This design was run with a modified .lib file in place of the original IHP SG13G2 PDK's. Gate delays, capacitances and power were changed (see the excerpt below), so these are not the results of the original IHP SG13G2. The PDK's .lef, .gds and wire RC files are unchanged.

### src/rtl/load_store_unit.sv
// rtl/load_store_unit.sv - RV32I data-memory load/store unit
// Four-state access sequencer with byte-lane steering and load extension.
module load_store_unit #(
  parameter int ADDR_W = 13
) (
  input  logic              clk,
  input  logic              rst,
  input  logic              req_valid,
  input  logic              req_write,
  input  logic [2:0]        req_funct3,
  input  logic [31:0]       req_addr,
  input  logic [31:0]       req_wdata,
  output logic              req_ready,
  output logic              stall,
  output logic              resp_valid,
  output logic [31:0]       resp_rdata,
  output logic              fault,
  output logic              mem_en,
  output logic [3:0]        mem_we,
  output logic [ADDR_W-1:0] mem_addr,
  output logic [31:0]       mem_wdata,
  input  logic [31:0]       mem_rdata
);

  typedef enum logic [1:0] {
    IDLE   = 2'd0,
    ACCESS = 2'd1,
    WAIT   = 2'd2,
    DONE   = 2'd3
  } state_t;

  state_t      state;
  logic        cap_write;
  logic [2:0]  cap_funct3;
  logic [1:0]  cap_addr_lo;

  logic        req_legal;
  logic        req_misaligned;
  logic        req_ok;
  logic [3:0]  st_we;
  logic [31:0] st_wdata;
  logic [7:0]  ld_byte;
  logic [15:0] ld_half;
  logic [31:0] ld_data;
  logic        unused_addr_hi;

  assign unused_addr_hi = ^req_addr[31:ADDR_W+2];

  always_comb begin
    req_legal = 1'b0;
    if (req_write) begin
      req_legal = (req_funct3 == 3'b000) || (req_funct3 == 3'b001) || (req_funct3 == 3'b010);
    end else begin
      req_legal = (req_funct3 == 3'b000) || (req_funct3 == 3'b001) || (req_funct3 == 3'b010) ||
                  (req_funct3 == 3'b100) || (req_funct3 == 3'b101);
    end
    req_misaligned = ((req_funct3[1:0] == 2'b01) && req_addr[0]) ||
                     ((req_funct3[1:0] == 2'b10) && (req_addr[1:0] != 2'b00));
    req_ok = req_legal && !req_misaligned;
  end

  // Store data is replicated across lanes so memory only needs the byte enables.
  always_comb begin
    st_we    = 4'b1111;
    st_wdata = req_wdata;
    case (req_funct3[1:0])
      2'b00: begin
        st_we    = 4'b0001 << req_addr[1:0];
        st_wdata = {4{req_wdata[7:0]}};
      end
      2'b01: begin
        st_we    = 4'b0011 << {req_addr[1], 1'b0};
        st_wdata = {2{req_wdata[15:0]}};
      end
      default: begin
        st_we    = 4'b1111;
        st_wdata = req_wdata;
      end
    endcase
  end

  assign ld_byte = mem_rdata[{cap_addr_lo, 3'b000} +: 8];
  assign ld_half = mem_rdata[{cap_addr_lo[1], 4'b0000} +: 16];

  always_comb begin
    ld_data = mem_rdata;
    case (cap_funct3)
      3'b000:  ld_data = {{24{ld_byte[7]}}, ld_byte};
      3'b001:  ld_data = {{16{ld_half[15]}}, ld_half};
      3'b100:  ld_data = {24'd0, ld_byte};
      3'b101:  ld_data = {16'd0, ld_half};
      default: ld_data = mem_rdata;
    endcase
  end

  always_ff @(posedge clk or negedge rst) begin
    if (!rst) begin
      state       <= IDLE;
      cap_write   <= 1'b0;
      cap_funct3  <= 3'b000;
      cap_addr_lo <= 2'b00;
      resp_valid  <= 1'b0;
      resp_rdata  <= 32'd0;
      fault       <= 1'b0;
      mem_en      <= 1'b0;
      mem_we      <= 4'b0000;
      mem_addr    <= '0;
      mem_wdata   <= 32'd0;
    end else begin
      case (state)
        IDLE: begin
          if (req_valid) begin
            cap_write   <= req_write;
            cap_funct3  <= req_funct3;
            cap_addr_lo <= req_addr[1:0];
            if (req_ok) begin
              state    <= ACCESS;
              mem_en   <= 1'b1;
              mem_addr <= req_addr[ADDR_W+1:2];
              if (req_write) begin
                mem_we    <= st_we;
                mem_wdata <= st_wdata;
              end
            end else begin
              // Rejected accesses never touch memory; respond with a fault next cycle.
              state      <= DONE;
              resp_valid <= 1'b1;
              fault      <= 1'b1;
              resp_rdata <= 32'd0;
            end
          end
        end
        ACCESS: begin
          mem_en <= 1'b0;
          mem_we <= 4'b0000;
          if (cap_write) begin
            state      <= DONE;
            resp_valid <= 1'b1;
            fault      <= 1'b0;
            resp_rdata <= 32'd0;
          end else begin
            state <= WAIT;
          end
        end
        WAIT: begin
          state      <= DONE;
          resp_valid <= 1'b1;
          fault      <= 1'b0;
          resp_rdata <= ld_data;
        end
        DONE: begin
          state      <= IDLE;
          resp_valid <= 1'b0;
          fault      <= 1'b0;
        end
        default: state <= IDLE;
      endcase
    end
  end

  assign req_ready = (state == IDLE);
  assign stall     = rst && ((req_valid && (state == IDLE)) || (state == WAIT) || (state == ACCESS));

endmodule
### config.mk
export PLATFORM = ihp-sg13g2
export DESIGN_NAME = load_store_unit
export DESIGN_NICKNAME = d
export VERILOG_FILES = /design/src/rtl/load_store_unit.sv
export SDC_FILE = /design/constraint.sdc
export NUM_CORES = 1
export LEC_CHECK = 0
export ABC_AREA = 1
export BUFFER_PORTS_ARGS = -buffer_cell sg13g2_buf_2
export CAP_MARGIN = 15
export CORE_MARGIN = 25
export CORE_UTILIZATION = 46
export CTS_BUF_LIST = sg13g2_buf_16
export CTS_CLUSTER_SIZE = 5
export DETAILED_ROUTE_END_ITERATION = 12
export LIB_FILES = /design/modified/sg13g2_stdcell_typ_1p20V_25C.lib
export PLACE_DENSITY = 0.78
export SLEW_MARGIN = 10
export SYNTH_ARGS = -nofsm -noshare
export SYNTH_HDL_FRONTEND = slang
export SYNTH_SLANG_ARGS = --single-unit
### constraint.sdc
create_clock -name clk -period 1.5 [get_ports clk]
set_input_delay 0.225 -clock clk [delete_from_list [all_inputs] [get_ports clk]]
set_output_delay 0.225 -clock clk [all_outputs]
set_load 0.01 [all_outputs]
### ihp-sg13g2_excerpts/config.mk
# Excerpt of ihp-sg13g2/config.mk
# A value set with ?= is a default, which the design's own settings replace.
export DONT_USE_CELLS += \
sg13g2_lgcp_1 \
sg13g2_sighold \
sg13g2_slgcp_1 \
sg13g2_dfrbp_2
export IO_PLACER_V ?= Metal2
export IO_PLACER_H ?= Metal3
export MIN_ROUTING_LAYER    ?= Metal2
export MAX_ROUTING_LAYER    ?= Metal5
### ihp-sg13g2_excerpts/tech.lef
# Excerpt of ihp-sg13g2/lef/sg13g2_tech.lef
LAYER Metal2
  TYPE ROUTING ;
  DIRECTION VERTICAL ;
  PITCH 0.48 ;
  WIDTH 0.20 ;
END Metal2
LAYER Metal3
  TYPE ROUTING ;
  DIRECTION HORIZONTAL ;
  PITCH 0.42 ;
  WIDTH 0.20 ;
END Metal3
LAYER Metal4
  TYPE ROUTING ;
  DIRECTION VERTICAL ;
  PITCH 0.48 ;
  WIDTH 0.20 ;
END Metal4
LAYER Metal5
  TYPE ROUTING ;
  DIRECTION HORIZONTAL ;
  PITCH 0.42 ;
  WIDTH 0.20 ;
END Metal5
# Excerpt of ihp-sg13g2/lef/sg13g2_stdcell.lef
SITE CoreSite
  CLASS CORE ;
  SIZE 0.48 BY 3.78 ;
END CoreSite
### ihp-sg13g2_excerpts/setRC.tcl
# Excerpt of ihp-sg13g2/setRC.tcl
# Resistance in kohm and capacitance in pF, per um of wire. Final timing uses extracted values instead.
set_layer_rc -layer Metal2 -resistance 2.53519E-03 -capacitance 1.69121E-04
set_layer_rc -layer Metal3 -resistance 1.54329E-03 -capacitance 1.82832E-04
set_layer_rc -layer Metal4 -resistance 6.31424E-04 -capacitance 1.66454E-04
set_layer_rc -layer Metal5 -resistance 6.84051E-04 -capacitance 8.57431E-05
set_wire_rc -signal -resistance 2.07259E-03 -capacitance 1.73072E-04
set_wire_rc -clock -resistance 2.48603E-03 -capacitance 1.44812E-04
### ihp-sg13g2_excerpts/modified/cells.lib
/* modified .lib (not the original values) */
/* An excerpt, not the whole library; the values are the modified ones that the flow read. Cells:
   for some kinds of gate, the type with the most total area after synthesis of run 1. Some cells of
   the worst setup path after synthesis of run 1 are included. Some of that path's arcs have their
   delay table, with only the index points near the path's slews and loads. Where several tables fit
   an arc's edges, the slowest sets its delay; tables that set no delay on this path are left out.
   Further tables are examples, with their first few index points only. Everything else is left out.
   */
/* /design/modified/sg13g2_stdcell_typ_1p20V_25C.lib (modified) */
library (sg13g2_stdcell_typ_1p20V_25C) {
  delay_model : table_lookup;
  capacitive_load_unit (1,pf);
  leakage_power_unit : "1pW";
  time_unit : "1ns";
  voltage_unit : "1V";
  nom_voltage : 1.2;
  power_lut_template (POWER_7x7ds1) {
    variable_1 : input_transition_time;
    variable_2 : total_output_net_capacitance;
  }
  lu_table_template (TIMING_DELAY_7x7ds1) {
    variable_1 : input_net_transition;
    variable_2 : total_output_net_capacitance;
  }
  power_lut_template (passive_POWER_7x1ds1) {
    variable_1 : input_transition_time;
  }
  cell (sg13g2_a21oi_1) {
    area : 9.072;
    cell_leakage_power : 132.793;
    pin (Y) {
      direction : "output";
      function : "!((A1*A2)+B1)";
      max_capacitance : 0.3;
      internal_power () {
        related_pin : "B1";
        rise_power (POWER_7x7ds1) {
          index_1 ("0.0186, 0.0966, 0.174");
          index_2 ("0.001, 0.0234");
          values ( \
            "0.00222683, 0.00267113", \
            "0.0021678, 0.00242401", \
            "0.00232072, 0.002348" \
          );
        }
      }
    }
    pin (A1) {
      direction : "input";
      capacitance : 0.00409893;
    }
    pin (A2) {
      direction : "input";
      capacitance : 0.00414731;
    }
    pin (B1) {
      direction : "input";
      capacitance : 0.00391447;
    }
  }
  cell (sg13g2_a21oi_2) {
    area : 14.5152;
    pin (Y) {
      direction : "output";
      function : "!((A1*A2)+B1)";
      max_capacitance : 0.6;
      timing () {
        related_pin : "B1";
        timing_sense : negative_unate;
        timing_type : combinational;
        when : "(A1 * !A2)";
        cell_rise (TIMING_DELAY_7x7ds1) {
          index_1 ("0.0186, 0.0966, 0.174");
          index_2 ("0.001, 0.0468");
          values ( \
            "0.0385912, 0.17011", \
            "0.0634121, 0.203937", \
            "0.0779221, 0.236482" \
          );
        }
      }
    }
    pin (A1) {
      direction : "input";
      capacitance : 0.00790573;
    }
    pin (A2) {
      direction : "input";
      capacitance : 0.00826918;
    }
    pin (B1) {
      direction : "input";
      capacitance : 0.00767055;
    }
  }
  cell (sg13g2_and2_1) {
    area : 9.072;
    cell_leakage_power : 149.995;
    pin (X) {
      direction : "output";
      function : "(A*B)";
      max_capacitance : 0.3;
      timing () {
        related_pin : "A";
        timing_sense : positive_unate;
        timing_type : combinational;
        cell_rise (TIMING_DELAY_7x7ds1) {
          index_1 ("0.0186, 0.0966");
          index_2 ("0.001, 0.0234");
          values ( \
            "0.104087, 0.212079", \
            "0.154625, 0.264145" \
          );
        }
      }
    }
    pin (A) {
      direction : "input";
      capacitance : 0.00256799;
    }
    pin (B) {
      direction : "input";
      capacitance : 0.00256148;
    }
  }
  cell (sg13g2_buf_4) {
    area : 14.5152;
    pin (X) {
      direction : "output";
      function : "A";
      max_capacitance : 1.2;
      timing () {
        related_pin : "A";
        timing_sense : positive_unate;
        timing_type : combinational;
        cell_fall (TIMING_DELAY_7x7ds1) {
          index_1 ("0.0186, 0.0966");
          index_2 ("0.001, 0.0936, 0.156");
          values ( \
            "0.098038, 0.198834, 0.254433", \
            "0.156757, 0.259136, 0.314981" \
          );
        }
      }
    }
    pin (A) {
      direction : "input";
      capacitance : 0.00377619;
    }
  }
  cell (sg13g2_buf_8) {
    area : 23.5872;
    cell_leakage_power : 872.789;
    pin (X) {
      direction : "output";
      function : "A";
      max_capacitance : 2.4;
    }
    pin (A) {
      direction : "input";
      capacitance : 0.0087371;
    }
  }
  cell (sg13g2_dfrbpq_1) {
    area : 48.9888;
    cell_leakage_power : 714.722;
    pin (Q) {
      direction : "output";
      function : "IQ";
      max_capacitance : 0.3;
      timing () {
        related_pin : "CLK";
        timing_sense : non_unate;
        timing_type : rising_edge;
        cell_rise (TIMING_DELAY_7x7ds1) {
          index_1 ("0.0186, 0.0966, 0.174");
          index_2 ("0.001, 0.0234");
          values ( \
            "0.156312, 0.221556", \
            "0.193883, 0.259702", \
            "0.219552, 0.28525" \
          );
        }
      }
    }
    pin (CLK) {
      direction : "input";
      capacitance : 0.00362828;
      internal_power () {
        rise_power (passive_POWER_7x1ds1) {
          index_1 ("0.0186, 0.0966, 0.174");
          values ( \
            "0.00817463, 0.00788877, 0.00790831" \
          );
        }
      }
    }
    pin (D) {
      direction : "input";
      capacitance : 0.0018597;
    }
    pin (RESET_B) {
      direction : "input";
      capacitance : 0.00666352;
    }
    ff (IQ,IQN) {
      clear : "RESET_B'";
      clocked_on : "CLK";
      next_state : "D";
    }
  }
  cell (sg13g2_inv_1) {
    area : 5.4432;
    cell_leakage_power : 75.6038;
    pin (Y) {
      direction : "output";
      function : "!(A)";
      max_capacitance : 0.3;
      timing () {
        related_pin : "A";
        timing_sense : negative_unate;
        timing_type : combinational;
        cell_rise (TIMING_DELAY_7x7ds1) {
          index_1 ("0.0186, 0.0966");
          index_2 ("0.001, 0.0234, 0.039");
          values ( \
            "0.0240607, 0.0993294, 0.14992", \
            "0.0466051, 0.149033, 0.20164" \
          );
        }
      }
    }
    pin (A) {
      direction : "input";
      capacitance : 0.00381371;
    }
  }
  cell (sg13g2_nand2_1) {
    area : 7.2576;
    cell_leakage_power : 121.056;
    pin (Y) {
      direction : "output";
      function : "!(A*B)";
      max_capacitance : 0.3;
    }
    pin (A) {
      direction : "input";
      capacitance : 0.00366513;
    }
    pin (B) {
      direction : "input";
      capacitance : 0.00378221;
    }
  }
  cell (sg13g2_nand2_2) {
    area : 10.8864;
    pin (Y) {
      direction : "output";
      function : "!(A*B)";
      max_capacitance : 0.6;
      timing () {
        related_pin : "A";
        timing_sense : negative_unate;
        timing_type : combinational;
        cell_fall (TIMING_DELAY_7x7ds1) {
          index_1 ("0.0186, 0.0966, 0.174, 0.3294");
          index_2 ("0.001, 0.0468");
          values ( \
            "0.0349763, 0.161894", \
            "0.0613169, 0.214055", \
            "0.0761788, 0.259362", \
            "0.0961827, 0.330645" \
          );
        }
      }
    }
    pin (A) {
      direction : "input";
      capacitance : 0.00710136;
    }
    pin (B) {
      direction : "input";
      capacitance : 0.00725568;
    }
  }
  cell (sg13g2_nor2_1) {
    area : 7.2576;
    cell_leakage_power : 93.7036;
    pin (Y) {
      direction : "output";
      function : "!(A+B)";
      max_capacitance : 0.3;
      internal_power () {
        related_pin : "B";
        rise_power (POWER_7x7ds1) {
          index_1 ("0.0186, 0.0966");
          index_2 ("0.001, 0.0234, 0.039");
          values ( \
            "0.00206115, 0.00244667, 0.00244898", \
            "0.00198418, 0.00221294, 0.00224572" \
          );
        }
      }
    }
    pin (A) {
      direction : "input";
      capacitance : 0.00288865;
    }
    pin (B) {
      direction : "input";
      capacitance : 0.00277311;
    }
  }
  cell (sg13g2_nor2_2) {
    area : 10.8864;
    pin (Y) {
      direction : "output";
      function : "!(A+B)";
      max_capacitance : 0.3;
      timing () {
        related_pin : "B";
        timing_sense : negative_unate;
        timing_type : combinational;
        cell_fall (TIMING_DELAY_7x7ds1) {
          index_1 ("0.0966, 0.174");
          index_2 ("0.001, 0.0234");
          values ( \
            "0.04636, 0.10446", \
            "0.0582982, 0.135437" \
          );
        }
      }
    }
    pin (A) {
      direction : "input";
      capacitance : 0.00551315;
    }
    pin (B) {
      direction : "input";
      capacitance : 0.0053241;
    }
  }
  cell (sg13g2_o21ai_1) {
    area : 9.072;
    cell_leakage_power : 224.153;
    pin (Y) {
      direction : "output";
      function : "!((A1+A2)*B1)";
      max_capacitance : 0.3;
      timing () {
        related_pin : "A1";
        timing_sense : negative_unate;
        timing_type : combinational;
        cell_rise (TIMING_DELAY_7x7ds1) {
          index_1 ("0.0186, 0.0966, 0.174");
          index_2 ("0.001, 0.0234, 0.039");
          values ( \
            "0.104941, 0.351094, 0.519645", \
            "0.149697, 0.40197, 0.570965", \
            "0.178798, 0.445511, 0.615124" \
          );
        }
      }
    }
    pin (A1) {
      direction : "input";
      capacitance : 0.00404586;
    }
    pin (A2) {
      direction : "input";
      capacitance : 0.00400872;
    }
    pin (B1) {
      direction : "input";
      capacitance : 0.00385156;
    }
  }
}
(results with the modified .lib)
# After elaboration in Yosys (flattened, before gate mapping)
# Index checks and enable logic that the tools add are counted.
# totals
romBits	0
inputBits	103
mem_bits_rw	0
elab_cells	85
latchBits	0
out_inout_bits	86
mem_count	0
regBits	92
# op_classes
shift	4
muxes	25
addsub	0
n_eq_ne	17
n_reduce_logical	28
div_mod_pow	0
n_bitwise	0
multipliers	0
order_cmp	0
# op_table
cell	n
case mux 32 bit (4 select lines)	1
two-way mux 32 bit	3
case mux 32 bit (3 select lines)	1
case mux 32 bit (2 select lines)	1
variable part select 32 x 6 -> 16 bit	1
variable part select 32 x 6 -> 8 bit	1
case mux 4 bit (2 select lines)	2
equality test 3 bit (second input constant)	4
two-way mux 4 bit	3
AND reduction 4 bit	3
AND reduction 3 bit	3
two-way mux 1 bit	8
inequality test 2 bit (second input constant)	4
case mux 2 bit (4 select lines)	1
logical OR 1 bit	7
equality test 2 bit (second input constant)	3
equality test 3 x 1 -> 1 bit (second input constant)	2
zero test 3 bit	2
logical AND 1 bit	5
equality test 2 x 1 -> 1 bit (second input constant)	2
zero test 2 bit	2
two-way mux 2 bit	2
case mux 1 bit (4 select lines)	1
nonzero test 2 bit	2
other kinds (10)	10

# Logic depth before layout (Yosys ltp)
# Gate-level depths: netlist of run 1.
# depth
depth_word	10
depth_mapped	12
mapped_depth_nobuf	9

# Worst setup path after synthesis of run 1
# No wires, ideal clock.
# synth_path
path_type	input to register
startpoint	input port req_funct3[1]
endpoint	register mem_wdata[30]
t_required_ns	1.375
cell_stages	10
path_buffers	3
path_slack_ns	-0.041
setup_time_ns	0.125
arrival_time_ns	1.416
cell_sequence	buf_4 nor2_2 nor2_2 a21oi_2 nand2_2 nor2_2 buf_8 buf_8 nor2_1 a21oi_1
# synth_between
elab_chain_len	8
elab_cells_between_ends	20
classes_between	eq/ne (6); mux (2); reduce/logical (12)
# synth_rtl
item	line	source
start: declaration	10	input logic [2:0] req_funct3,
equality test 3 x 1 -> 1 bit / zero test 3 bit (equally long branches)	52, 54	
logical OR 1 bit (2 in series)	52, 54	
logical OR 1 bit	54	req_legal = (req_funct3 == 3'b000) || (req_funct3 == 3'b001) || (req_funct3 == 3'b010) ||
logical OR 1 bit	55	(req_funct3 == 3'b100) || (req_funct3 == 3'b101);
two-way mux 1 bit	51	if (req_write) begin
logical AND 1 bit	59	req_ok = req_legal && !req_misaligned;
AND reduction 4 bit (no source line)	n/a	
end signal: assignment	122	mem_wdata <= st_wdata;
end: declaration	21	output logic [31:0] mem_wdata,
# Parallel ways exist; a longest one is shown, timed or not.
# A chain may end at the register's enable or synchronous reset.

# Worst setup path in the final report of run 1
# layout_path
startpoint	register state[0]
endpoint	output port stall
# layout_between
elab_chain_len	5
elab_cells_between_ends	7
classes_between	eq/ne (2); reduce/logical (5)
# layout_rtl
item	line	source
start: declaration	32	state_t state;
start signal: assignment	98	state <= IDLE;
start signal: assignment	117	state <= ACCESS;
start signal: assignment	126	state <= DONE;
zero test 2 bit	162	assign stall = rst && ((req_valid && (state == IDLE)) || (state == WAIT) || (state == ACCESS));
logical AND 1 bit	162	
logical OR 1 bit	162	
logical OR 1 bit (*)	162	
logical AND 1 bit (*)	162	
end: declaration	14	output logic stall,
# Mark *: on every way between the ends. The rest lies on a longest branch, timed or not.

# Cells and area after synthesis of run 1, for the excerpt's cell types
# synth_cell_usage
cell_type	n	total_area_um2
dfrbpq_1	92	4507.0
a21oi_1	123	1115.9
nor2_1	104	754.8
inv_1	108	587.9
nand2_1	39	283.0
buf_8	8	188.7
o21ai_1	6	54.4
a21oi_2	3	43.5
nor2_2	4	43.5
buf_4	2	29.0
nand2_2	1	10.9
and2_1	1	9.1
types not in the excerpt (8)	123	1162.5
all cells	614	8790.2

# Slew, load and delay along the worst setup path after synthesis of run 1
# No wires, ideal clock.
# synth_launch
path_type	input to register
input_arrival_ns	0.2250
# synth_path_arcs
cell_type	arc	edge_in_out	input_slew_ns	fanout	output_load_pF	cell_delay_ns	t_out_ns
buf_4	A -> X	fall -> fall	0.0000	10	0.0318	0.1174	0.3424
nor2_2	B -> Y	fall -> rise	0.0601	6	0.0262	0.1507	0.4932
nor2_2	B -> Y	rise -> fall	0.1532	2	0.0104	0.0852	0.5783
a21oi_2	B1 -> Y	fall -> rise	0.0582	5	0.0274	0.1296	0.7079
nand2_2	A -> Y	rise -> fall	0.1354	10	0.0287	0.1702	0.8782
nor2_2	B -> Y	fall -> rise	0.1401	1	0.0089	0.1077	0.9859
buf_8	A -> X	rise -> rise	0.0895	10	0.0647	0.1813	1.1672
buf_8	A -> X	rise -> rise	0.0748	10	0.0312	0.1493	1.3165
nor2_1	B -> Y	rise -> fall	0.0492	1	0.0038	0.0456	1.3621
a21oi_1	B1 -> Y	fall -> rise	0.0377	1	0.0018	0.0538	1.4159
# synth_path_end
arrival_time_ns	1.4159
t_required_ns	1.3748
path_slack_ns	-0.0411

(results with the modified .lib)
==> out/metrics.json, run 1 <==
{
  "clockBufferDepth": 2,
  "hold_path_class": "input port to register",
  "timing.critical_path.from_type": "register",
  "final_nets": 980,
  "unrepaired_setup_endpoints_after_global_routing": "yes",
  "power_density_mw_per_mm2": 822,
  "synth-seq-area-share_pct": 51.3,
  "place_inst": 851,
  "netlist_area_mm2": 0.00879,
  "die-area_mm2": 0.0354,
  "cts_num_sinks": 92,
  "globalRouteTotalUtil_pct": 8.50,
  "status": "complete, but fails checks",
  "yosysUniqueCellTypes": 20,
  "violations_in_the_final_reports": "max-fanout violations, negative setup slack",
  "drtAntennaViolNets": 0,
  "design_power_total_mw": 9.89,
  "worst_slew_margin_rel_pct": 81.5,
  "vias_per_cell": 5.57,
  "floorplan.initialDensity_pct": 46.9,
  "grt_overflow_total": 0,
  "postSynthNetCount": 717,
  "number_of_global_route_vias_before_repair": 4970,
  "grt_start_max_net_pins": 17,
  "netlist.area_leader.share_pct": 51.3,
  "io_pins": 189,
  "synth.ff_latch_count": 92,
  "floorplan.die.width_um": 188,
  "detail_route.drc_violations": 0,
  "post_drt_wl_per_cell_um": 26.3,
  "numCtsBuffers": 17,
  "final-seq-area_mm2": 0.00451,
  "cts_root_buf": "sg13g2_buf_16",
  "tritoncts": "built",
  "floorplan.rows": 36,
  "area_growth_pct": 36.9,
  "area_of_the_placeable_core_mm2": 0.0187,
  "initialDrtViolationCount": 357,
  "reg2regPathDepth": 8,
  "fin_ws_ns": -0.0398,
  "multi_input_area_mm2": 0.00337,
  "diodes": 0,
  "dr_total_vias": 4892,
  "worst_ep_required_time_ns": 1.27,
  "number_of_max_fanout_violations_in_the_final_report": 1,
  "post-route-min-period_ns": 1.54,
  "crit_type": "register to primary output",
  "tightest_slew_ns": 0.464,
  "grt_pass1_wl_mm": 34.5,
  "worstSetupEndpointType": "primary output",
  "synth_top_cells_by_area": "sg13g2_dfrbpq_1 (51%), sg13g2_a21oi_1 (13%), sg13g2_nor2_1 (8.6%), sg13g2_nor2b_1 (6.7%), sg13g2_inv_1 (6.7%)",
  "place_area_mm2": 0.0110,
  "die_height_um": 188,
  "yosys.area.top_type": "sg13g2_dfrbpq_1",
  "max_freq_mhz": 649,
  "slew_violations": 0,
  "stdcell_count": 879,
  "dpl.hpwl_mm": 18.9,
  "dr.pass1.iters": 4,
  "fin_crit_sh_pct": 103,
  "synthesized_instance_count": 614,
  "cts-htree-levels": 4,
  "worst_ir_drop_vdd_mv": 12.6,
  "wl_mm": 23.1,
  "post-route-cell-area_mm2": 0.0120,
  "static-leakage-power_nw": 693,
  "clkTransAtPathRegs_ns": 0.05,
  "finalHoldViolCount": 0,
  "place.gp.congestion": 0.595,
  "pre_cts_ws_ns": -0.352,
  "min_delay_path_depth": 3,
  "count_of_inserted_tapcells": 0,
  "clkLatencyLatePin_ns": 0.37,
  "worst_ep_arrival_time_ns": 1.31,
  "skew_ns": 0.0169,
  "layout.filler_cells": 956,
  "initial_antenna_violation_count": 0,
  "drive_above_1_share_pct": 30.8,
  "io_buffer_count": 171,
  "setup_violations": 1,
  "drv.max_cap_violation_count": 0,
  "synth.avg_cell_area_um2": 14.3,
  "yosysWarningCount": 1,
  "critical_path_peak_fanout": 5
}
[power by group]
part,internal [mW],switching (mW),total [mW]
Sequential,3.55,0.408,3.96
Clock,1.35,0.827,2.18
Combinational,1.53,2.22,3.75
Total,6.43,3.46,9.89
[final cells by class]
type                            count  share of cell area, %
Multi-Input combinational cell    380                   28.0
Timing Repair Buffer              278                   23.0
Sequential cell                    92                   37.5
Inverter                          108                   4.93
Clock buffer                       17                   6.41
Clock inverter                      4                  0.181
[metal layers]
layer	track usage [%]	wire length, µm
Metal2	20.5	11700
Metal4	0.335	841
Metal3	13.9	10600
Metal5	0	0
[synthesized netlist by cell type, drive strengths merged]
library cell and count:
nor3 5, nor2b 65, buf 34, a221oi 8, nand2b 5, dfrbpq 92, a21oi 126, a22oi 15
nor2 108, inv 108, o21ai 6, nand2 40, a21o 1, and2 1
[placed cells by master, fill, tap and decap left out]
master	netlist	layout
sg13g2_nor3_2	0	1
sg13g2_nor2_1	104	93
sg13g2_dfrbpq_2	0	2
sg13g2_a21oi_1	123	122
sg13g2_dfrbpq_1	92	90
sg13g2_nand2_1	39	36
sg13g2_inv_1	108	109
sg13g2_nand2_2	1	4
sg13g2_inv_2	0	3
sg13g2_buf_8	8	14
sg13g2_nand2b_1	5	5
sg13g2_a22oi_1	15	15
sg13g2_buf_4	2	7
sg13g2_buf_16	0	20
sg13g2_a221oi_1	8	8
sg13g2_nor3_1	5	4
sg13g2_and2_1	1	1
sg13g2_nor2b_2	0	5
sg13g2_nor2_2	4	15
sg13g2_o21ai_1	6	6
sg13g2_a21oi_2	3	4
sg13g2_nor2b_1	65	60
sg13g2_buf_1	15	58
sg13g2_a21o_1	1	1
sg13g2_buf_2	9	196
[per-stage QoR]
step | util [%] | TNS, ns | hold WS [ns]
2_1_floorplan | - | -0.197 | 0.309
3_3_place_gp | 58.4 | -3.36 | 0.291
3_5_place_dp | 58.4 | -10.32 | 0.296
4_1_cts | 62.8 | -0.0560 | 0.0377
5_1_grt | 64.2 | -3.61 | 0.0321
6_report | 64.2 | -0.0398 | 0.0746
[sequential cells by signal, indices dropped and copies added (netlist names)]
name / flops
state: 2
mem_en: 1
cap_write: 1
resp_valid: 1
cap_funct3: 3
cap_addr_lo: 2
mem_we: 4
fault: 1
mem_addr: 13
resp_rdata: 32
mem_wdata: 32
[critical path, cell delays in order, from the launching register on]
cell and delay, ns:
sg13g2_dfrbpq_2 0.22, sg13g2_nor2_2 0.13, sg13g2_nand2_2 0.13, sg13g2_buf_2 0.18, sg13g2_nand2b_1 0.09, sg13g2_nor2b_1 0.06, sg13g2_buf_2 0.14
[cell families after synthesis]
family / Yosys count / share of synthesized area [%]
DFF: 92 / 51.3
AOI/OAI and AO/OA: 156 / 17.1
and+or+nand+nor: 224 / 20.3
buffers and inverters: 142 / 11.3
[final timing paths]
kind / start / end / slack, ns
setup / recovery: state[0] / stall / -0.04
max in group asynchronous: rst / mem_wdata[1] / 0.19
hold / removal: req_addr[13] / mem_addr[11] / 0.07
hold reg to reg: mem_addr[11] / mem_addr[11] / 0.31
min in group asynchronous: rst / resp_rdata[23] / 0.38
setup reg to reg: state[0] / mem_wdata[8] / 0.04
[what timing repair did]
action,CTS,global route
cloned,0,0
hold buffers,0,0
endpoints found under the setup margin,9,68
setup buffers,0,7
endpoints found under the hold margin,0,0
gates resized for setup,5,40
pin swaps,0,3
(Power assumes the default switching activity.)
==> inputs of run 2 (changes only) <==
--- a/config.mk
+++ b/config.mk
@@ -9,12 +9,12 @@
 export BUFFER_PORTS_ARGS = -buffer_cell sg13g2_buf_2
 export CAP_MARGIN = 15
 export CORE_MARGIN = 25
-export CORE_UTILIZATION = 46
+export CORE_UTILIZATION = 40
 export CTS_BUF_LIST = sg13g2_buf_16
 export CTS_CLUSTER_SIZE = 5
 export DETAILED_ROUTE_END_ITERATION = 12
 export LIB_FILES = /design/modified/sg13g2_stdcell_typ_1p20V_25C.lib
-export PLACE_DENSITY = 0.78
+export PLACE_DENSITY = 0.69
 export SLEW_MARGIN = 10
 export SYNTH_ARGS = -nofsm -noshare
 export SYNTH_HDL_FRONTEND = slang
(results with the modified .lib)
==> run 2 against run 1 <==
Setup slack better by 0.091 ns. Utilization is 7.1 points lower. Wire length is 3.2% lower. Critical endpoint unchanged. Final area is 0.50% higher. Non-clock buffer count is 3 higher. First-iteration DRC count is 36% lower. Hold slack better by 0.0031 ns. Cell count is 0.34% higher. Clock-buffer cell count stayed put. The flow finishes with violations (max-fanout violations).
==> out/metrics.json, run 2 (synthesis results as in run 1) <==
{
  "skew": {"value": 0.00310, "unit": "ns", "change": "was 0.0169 ns"},
  "cts-htree-levels": {"value": 4, "change": "unchanged"},
  "final-seq-area": {"value": 0.00451, "unit": "mm²", "change": "unchanged"},
  "floorplan.die.width": {"value": 198, "unit": "µm", "change": "was 188 µm"},
  "fin_crit_sh": {"value": 96.6, "unit": "%", "change": "was 103%"},
  "layout.filler_cells": {"value": 1173, "change": "was 956"},
  "final_nets": {"value": 983, "change": "was 980"},
  "unrepaired_setup_endpoints_after_global_routing": {"value": "yes", "change": "unchanged"},
  "vias_per_cell": {"value": 5.34, "change": "was 5.57"},
  "wl": {"value": 22.4, "unit": "mm", "change": "was 23.1 mm"},
  "status": {"value": "complete, but fails checks", "change": "unchanged"},
  "worst_ep_arrival_time": {"value": 1.22, "unit": "ns", "change": "was 1.31 ns"},
  "globalRouteTotalUtil": {"value": 7.71, "unit": "%", "change": "was 8.50%"},
  "io_pins": {"value": 189, "change": "unchanged"},
  "critical_path_peak_fanout": {"value": 5, "change": "unchanged"},
  "crit_type": {"value": "register to primary output", "change": "unchanged"},
  "floorplan.rows": {"value": 38, "change": "was 36"},
  "die_height": {"value": 198, "unit": "µm", "change": "was 188 µm"},
  "initial_antenna_violation_count": {"value": 0, "change": "unchanged"},
  "count_of_inserted_tapcells": {"value": 0, "change": "unchanged"},
  "number_of_global_route_vias_before_repair": {"value": 4950, "change": "was 4970"},
  "number_of_max_fanout_violations_in_the_final_report": {"value": 1, "change": "unchanged"},
  "cts_root_buf": {"value": "sg13g2_buf_16", "change": "unchanged"},
  "dr.pass1.iters": {"value": 4, "change": "unchanged"},
  "drtAntennaViolNets": {"value": 0, "change": "unchanged"},
  "die-area": {"value": 0.0393, "unit": "mm²", "change": "was 0.0354 mm²"},
  "global_route.usage.metal3": {"value": 13.2, "unit": "%", "change": "was 13.9%"},
  "dr_total_vias": {"value": 4711, "change": "was 4892"},
  "power_density": {"value": 820, "unit": "mW/mm²", "change": "was 822 mW/mm²"},
  "timing.critical_path.from_type": {"value": "register", "change": "unchanged"},
  "numCtsBuffers": {"value": 17, "change": "unchanged"},
  "post-route-util": {"value": 57.1, "unit": "%", "change": "was 64.2%"},
  "multi_input_area": {"value": 0.00337, "unit": "mm²", "change": "about the same"},
  "drv.max_cap_violation_count": {"value": 0, "change": "unchanged"},
  "clockBufferDepth": {"value": 2, "change": "unchanged"},
  "drive_above_1_share": {"value": 30.0, "unit": "%", "change": "was 30.8%"},
  "finalHoldViolCount": {"value": 0, "change": "unchanged"},
  "max_freq": {"value": 690, "unit": "MHz", "change": "was 649 MHz"},
  "hold_path_class": {"value": "input port to register", "change": "unchanged"},
  "final_cell_mix": {"value": "sg13g2_buf_2 (186), sg13g2_a21oi_1 (122), sg13g2_inv_1 (108)", "change": "was sg13g2_buf_2 (196), sg13g2_a21oi_1 (122), sg13g2_inv_1 (109)"},
  "worstSetupEndpointType": {"value": "primary output", "change": "unchanged"},
  "layout.cells.most_common": {"value": "sg13g2_buf_2", "change": "unchanged"},
  "area_of_the_placeable_core": {"value": 0.0212, "unit": "mm²", "change": "was 0.0187 mm²"},
  "clkTransAtPathRegs": {"value": 0.05, "unit": "ns", "change": "about the same"},
  "tightest_slew": {"value": 0.563, "unit": "ns", "change": "was 0.464 ns"},
  "setup_violations": {"value": 0, "change": "was 1"},
  "diodes": {"value": 0, "change": "unchanged"},
  "globalRoute.busiestLayer": {"value": "Metal2", "change": "unchanged"},
  "dpl.hpwl": {"value": 18.6, "unit": "mm", "change": "was 18.9 mm"},
  "cts_num_sinks": {"value": 92, "change": "unchanged"},
  "worst_ir_drop_vdd": {"value": 9.17, "unit": "mV", "change": "was 12.6 mV"},
  "initialDrtViolationCount": {"value": 227, "change": "was 357"},
  "detail_route.drc_violations": {"value": 0, "change": "unchanged"},
  "place.gp.congestion": {"value": 0.591, "change": "was 0.595"},
  "grt_pass1_wl": {"value": 33.8, "unit": "mm", "change": "was 34.5 mm"},
  "slew_violations": {"value": 0, "change": "unchanged"},
  "global_route.usage.metal4": {"value": 0.0565, "unit": "%", "change": "was 0.335%"},
  "grt_use_metal2": {"value": 18.1, "unit": "%", "change": "was 20.5%"},
  "static-leakage-power": {"value": 895, "unit": "nW", "change": "was 693 nW"},
  "violations_in_the_final_reports": {"value": "max-fanout violations", "change": "was max-fanout violations, negative setup slack"},
  "grt_start_max_net_pins": {"value": 17, "change": "unchanged"},
  "grt_overflow_total": {"value": 0, "change": "unchanged"},
  "area_growth": {"value": 37.6, "unit": "%", "change": "was 36.9%"},
  "largest_registers": {"value": "mem_wdata: 32 flops, resp_rdata: 32 flops, mem_addr: 13 flops", "change": "unchanged"},
  "post_drt_wl_per_cell": {"value": 25.4, "unit": "µm", "change": "was 26.3 µm"},
  "floorplan.initialDensity": {"value": 41.5, "unit": "%", "change": "was 46.9%"},
  "tritoncts": {"value": "built", "change": "unchanged"},
  "post-route-min-period": {"value": 1.45, "unit": "ns", "change": "was 1.54 ns"},
  "final_total_negative_setup_slack": {"value": 0, "unit": "ns", "change": "was -0.0398 ns"},
  "io_buffer_count": {"value": 171, "change": "unchanged"},
  "worst_ep_required_time": {"value": 1.27, "unit": "ns", "change": "about the same"},
  "clkLatencyLatePin": {"value": 0.37, "unit": "ns", "change": "about the same"},
  "worst_slew_margin_rel": {"value": 77.5, "unit": "%", "change": "was 81.5%"}
}
[run 2: cell types whose count changed in the layout (fill, tap and decap cells not counted), moves of 2 or more]
cell           previous run  this run
sg13g2_buf_1             58        69
sg13g2_buf_2            196       186
sg13g2_buf_8             14        18
sg13g2_buf_4              7         5
sg13g2_nor2_1            93        91
sg13g2_nor2_2            15        17
[run 2: layer usage]
metal,share of wire (%),wire (µm)
Metal4,1.7,378
Metal5,0,0
Metal2,50,11300
Metal3,48,10700
[run 2: final cells by class]
type / count / share of cell area [%]
multi-input cells: 380 / 27.9
repair buffers: 281 / 23.3
flip-flops and latches: 92 / 37.3
clock inverters: 4 / 0.180
inverters: 108 / 4.92
clock buffers: 17 / 6.38
[run 2: final timing paths]
kind,startpoint,end,slack (ns),depth (start not counted)
setup / recovery,state[0],stall,0.05,6
hold / removal,req_addr[12],mem_addr[10],0.08,3
setup reg to reg,state[0],resp_rdata[3],0.08,10
hold reg to reg,mem_addr[1],mem_addr[1],0.31,2
max in group asynchronous,rst,resp_rdata[27],0.71,3
min in group asynchronous,rst,mem_wdata[2],0.38,2
[run 2: critical path, cell delays in order, from the launching register on]
cell and delay, ns:
sg13g2_dfrbpq_2 0.22, sg13g2_nor2_2 0.11, sg13g2_nand2_2 0.11, sg13g2_buf_2 0.16, sg13g2_nand2b_1 0.07, sg13g2_nor2b_1 0.05
sg13g2_buf_2 0.14
[run 2: what timing repair did]
item	4_1_cts	5_1_grt
endpoints found under the setup margin	17	65
gates resized for setup	8	42
setup buffers	2	4
pin swaps	1	3
hold buffers	0	0
[run 2: metrics by stage]
step | hold slack [ns] | setup WS [ns] | area [µm²] | std cells | power, mW
2_1_floorplan | 0.309 | -0.00971 | 8890 | 614 | 5.97
3_5_place_dp | 0.297 | -0.151 | 11000 | 855 | 7.56
3_3_place_gp | 0.292 | -0.137 | 11000 | 855 | 7.44
4_1_cts | 0.0486 | 0.00340 | 11800 | 878 | 9.87
5_1_grt | 0.0428 | -0.0741 | 12100 | 882 | 10.6
6_report | 0.0777 | 0.0513 | 12100 | 882 | 9.92
[run 2: power by group]
| part | total [mW] | internal (mW) | switching [mW] |
|---|---|---|---|
| sequential | 3.96 | 3.55 | 0.407 |
| clock | 2.18 | 1.35 | 0.822 |
| combinational | 3.78 | 1.60 | 2.18 |
| total | 9.92 | 6.51 | 3.41 |
==> inputs of run 3 (changes only) <==
--- a/config.mk
+++ b/config.mk
@@ -8,7 +8,7 @@
 export ABC_AREA = 1
 export BUFFER_PORTS_ARGS = -buffer_cell sg13g2_buf_2
 export CAP_MARGIN = 15
-export CORE_MARGIN = 25
+export CORE_MARGIN = 20
 export CORE_UTILIZATION = 40
 export CTS_BUF_LIST = sg13g2_buf_16
 export CTS_CLUSTER_SIZE = 5
(results with the modified .lib)
==> run 3 against run 2 <==
The run still ends with max-fanout violations unresolved. Register-to-register slack improved by 0.03 ns. Maximum frequency is 1.5% lower. Cell count is 0.11% higher. Non-clock buffer count is 1 higher. Combinational power fell by 4%. Utilization decreased by 1.0 points. Via count up 0.62%. Setup slack worse by 0.022 ns. Clock skew decreased by 0.00060 ns. Die area decreased by 9.8%. Sequential power about the same. Critical path type unchanged. Critical endpoint unchanged. Largest cell class unchanged.
==> out/metrics.json, run 3 (synthesis results as in run 1) <==
{
  "status": {"value": "complete, but fails checks", "change": "unchanged"},
  "violations_in_the_final_reports": {"value": "max-fanout violations", "change": "unchanged"},
  "globalRouteTotalUtil": {"value": 8.29, "unit": "%", "change": "was 7.71%"},
  "max_stage_delay": {"value": 0.22, "unit": "ns", "change": "about the same"},
  "path_depth": {"value": 6, "change": "unchanged"},
  "worst_setup_ep": {"value": "stall", "change": "unchanged"},
  "crit_path_start": {"value": "state[0]", "change": "unchanged"},
  "critical-path-slowest-cell": {"value": "sg13g2_dfrbpq_2", "change": "unchanged"},
  "hold_buffers": {"value": 0, "change": "unchanged"},
  "floorplan.initialDensity": {"value": 41.4, "unit": "%", "change": "was 41.5%"},
  "worst_ep_arrival_time": {"value": 1.25, "unit": "ns", "change": "was 1.22 ns"},
  "number_of_global_route_vias_before_repair": {"value": 4953, "change": "was 4950"},
  "layout.cells.most_common": {"value": "sg13g2_buf_2", "change": "unchanged"},
  "crit_path_cell_trace": {"value": "nor2_2 > nand2_2 > buf_1 > nand2b_1 > nor2b_1 > buf_2", "change": "was nor2_2 > nand2_2 > buf_2 > nand2b_1 > nor2b_1 > buf_2"},
  "static-leakage-power": {"value": 902, "unit": "nW", "change": "was 895 nW"},
  "cpLargestDelayFamily": {"value": "simple AND/OR/NAND/NOR gates", "change": "unchanged"},
  "die-area": {"value": 0.0354, "unit": "mm²", "change": "was 0.0393 mm²"},
  "grt_start_max_net_pins": {"value": 17, "change": "unchanged"},
  "worst-path-buf-inv": {"value": 2, "change": "unchanged"},
  "max_freq": {"value": 680, "unit": "MHz", "change": "was 690 MHz"},
  "skew": {"value": 0.00250, "unit": "ns", "change": "was 0.00310 ns"},
  "drive_above_1_share": {"value": 28.5, "unit": "%", "change": "was 30.0%"},
  "setup_violations": {"value": 0, "change": "unchanged"},
  "power_density": {"value": 818, "unit": "mW/mm²", "change": "was 820 mW/mm²"},
  "floorplan.rows": {"value": 38, "change": "unchanged"},
  "clkTransAtPathRegs": {"value": 0.04, "unit": "ns", "change": "was 0.05 ns"},
  "drtAntennaViolNets": {"value": 0, "change": "unchanged"},
  "largest_registers": {"value": "mem_wdata: 32 flops, resp_rdata: 32 flops, mem_addr: 13 flops", "change": "unchanged"},
  "place_area": {"value": 0.0109, "unit": "mm²", "change": "was 0.0110 mm²"},
  "final_total_negative_setup_slack": {"value": 0, "unit": "ns", "change": "unchanged"},
  "diodes": {"value": 0, "change": "unchanged"},
  "crit_type": {"value": "register to primary output", "change": "unchanged"},
  "wl": {"value": 21.8, "unit": "mm", "change": "was 22.4 mm"},
  "dr_total_vias": {"value": 4740, "change": "was 4711"},
  "worstSetupEndpointType": {"value": "primary output", "change": "unchanged"},
  "crit-reg2reg-launch": {"value": "state[1]", "change": "was state[0]"},
  "grt_pass1_wl": {"value": 33.1, "unit": "mm", "change": "was 33.8 mm"},
  "cts_num_sinks": {"value": 92, "change": "unchanged"},
  "detail_route.drc_violations": {"value": 0, "change": "unchanged"},
  "initialDrtViolationCount": {"value": 231, "change": "was 227"},
  "place.gp.congestion": {"value": 0.618, "change": "was 0.591"},
  "worst_slew_margin_rel": {"value": 82.3, "unit": "%", "change": "was 77.5%"},
  "min_delay_path_depth": {"value": 3, "change": "unchanged"},
  "numCtsBuffers": {"value": 17, "change": "unchanged"},
  "final_nets": {"value": 984, "change": "was 983"},
  "vias_per_cell": {"value": 5.37, "change": "was 5.34"},
  "count_of_inserted_tapcells": {"value": 0, "change": "unchanged"},
  "grt_overflow_total": {"value": 0, "change": "unchanged"},
  "area_growth": {"value": 35.6, "unit": "%", "change": "was 37.6%"},
  "final_cell_mix": {"value": "sg13g2_buf_2 (187), sg13g2_a21oi_1 (123), sg13g2_inv_1 (111)", "change": "was sg13g2_buf_2 (186), sg13g2_a21oi_1 (122), sg13g2_inv_1 (108)"},
  "worst_ep_required_time": {"value": 1.27, "unit": "ns", "change": "about the same"},
  "drv.max_cap_violation_count": {"value": 0, "change": "unchanged"},
  "hold_path_class": {"value": "input port to register", "change": "unchanged"},
  "floorplan.die.width": {"value": 188, "unit": "µm", "change": "was 198 µm"},
  "clkLatencyLatePin": {"value": 0.37, "unit": "ns", "change": "about the same"},
  "critical_path_peak_fanout": {"value": 5, "change": "unchanged"},
  "pre_cts_ws": {"value": -0.280, "unit": "ns", "change": "was -0.151 ns"},
  "dr.pass1.iters": {"value": 4, "change": "unchanged"},
  "layout.filler_cells": {"value": 1209, "change": "was 1173"},
  "fin_ws": {"value": 0.0290, "unit": "ns", "change": "was 0.0513 ns"},
  "worstReg2RegEnd": {"value": "mem_wdata[23]", "change": "was resp_rdata[3]"},
  "tritoncts": {"value": "built", "change": "unchanged"},
  "post-route-min-period": {"value": 1.47, "unit": "ns", "change": "was 1.45 ns"},
  "cts_root_buf": {"value": "sg13g2_buf_16", "change": "unchanged"},
  "register_to_register_path_setup_slack": {"value": 0.11, "unit": "ns", "change": "was 0.08 ns"},
  "tightest_slew": {"value": 0.445, "unit": "ns", "change": "was 0.563 ns"},
  "number_of_max_fanout_violations_in_the_final_report": {"value": 1, "change": "unchanged"},
  "slew_violations": {"value": 0, "change": "unchanged"},
  "area_of_the_placeable_core": {"value": 0.0212, "unit": "mm²", "change": "about the same"},
  "worst_ir_drop_vdd": {"value": 11.0, "unit": "mV", "change": "was 9.17 mV"},
  "io_pins": {"value": 189, "change": "unchanged"},
  "clockBufferDepth": {"value": 2, "change": "unchanged"},
  "fin_crit_sh": {"value": 98.1, "unit": "%", "change": "was 96.6%"},
  "finalHoldViolCount": {"value": 0, "change": "unchanged"},
  "initial_antenna_violation_count": {"value": 0, "change": "unchanged"},
  "cts-htree-levels": {"value": 4, "change": "unchanged"},
  "die_height": {"value": 188, "unit": "µm", "change": "was 198 µm"},
  "timing.critical_path.from_type": {"value": "register", "change": "unchanged"},
  "io_buffer_count": {"value": 171, "change": "unchanged"},
  "post_drt_wl_per_cell": {"value": 24.7, "unit": "µm", "change": "was 25.4 µm"},
  "post-route-cell-area": {"value": 0.0119, "unit": "mm²", "change": "was 0.0121 mm²"},
  "dpl.hpwl": {"value": 18.1, "unit": "mm", "change": "was 18.6 mm"},
  "reg2regPathDepth": {"value": 9, "change": "was 10"}
}
-- run 3: changes by cell type in the layout (fill, tap and decap cells not counted), sizes merged --
cell and delta:
buf +1
-- run 3: worst min-delay path by stage --
stage,startpoint,end,slack (ns)
2_1_floorplan,mem_addr[0],mem_addr[0],0.31
3_3_place_gp,mem_addr[4],mem_addr[4],0.29
3_5_place_dp,mem_addr[0],mem_addr[0],0.30
4_1_cts,req_addr[9],mem_addr[7],0.05
5_1_grt,req_addr[14],mem_addr[12],0.05
6_report,req_addr[9],mem_addr[7],0.08
-- run 3: what timing repair did --
action	4_1_cts	5_1_grt
setup buffers	4	6
pin swaps	0	3
endpoints found under the setup margin	19	60
resized for setup	5	26
-- run 3: where the power goes --
part | switching [mW] | total, mW | internal [mW]
registers | 0.415 | 3.97 | 3.56
clock network | 0.813 | 2.17 | 1.35
logic | 2.12 | 3.62 | 1.49
-- run 3: per-layer routing --
layer   part of all wire [%]  vias up  wire, µm  track usage [%]
Metal2                    51     2098     11000             19.8
Metal3                    47      100     10200             13.9
Metal5                     0        -         0                0
Metal4                   2.4        0       516           0.0754
Metal1                     -     2542         -                -
-- run 3: worst min-delay path, stage by stage --
cell and delay [ns]:
sg13g2_buf_2 0.08, sg13g2_nor2_1 0.05, sg13g2_a21oi_1 0.04
-- run 3: area by class of cell --
class	count	area [µm²]	area share, %
repair buffers	282	2670	22.4
multi-input cells	380	3350	28.1
clock buffers	17	771	6.47
inverters	108	590	4.95
flip-flops and latches	92	4510	37.9
clock inverters	4	21.8	0.183
-- run 3: per-stage QoR --
step | std cells | total power, mW | hold WS (ns) | util (%)
floorplan | 614 | 5.97 | 0.309 | -
global placement | 852 | 7.35 | 0.291 | 51.3
detailed placement | 852 | 7.47 | 0.296 | 51.3
CTS | 877 | 9.72 | 0.0472 | 55.3
global route | 883 | 10.4 | 0.0485 | 56.1
finish | 883 | 9.75 | 0.0834 | 56.1
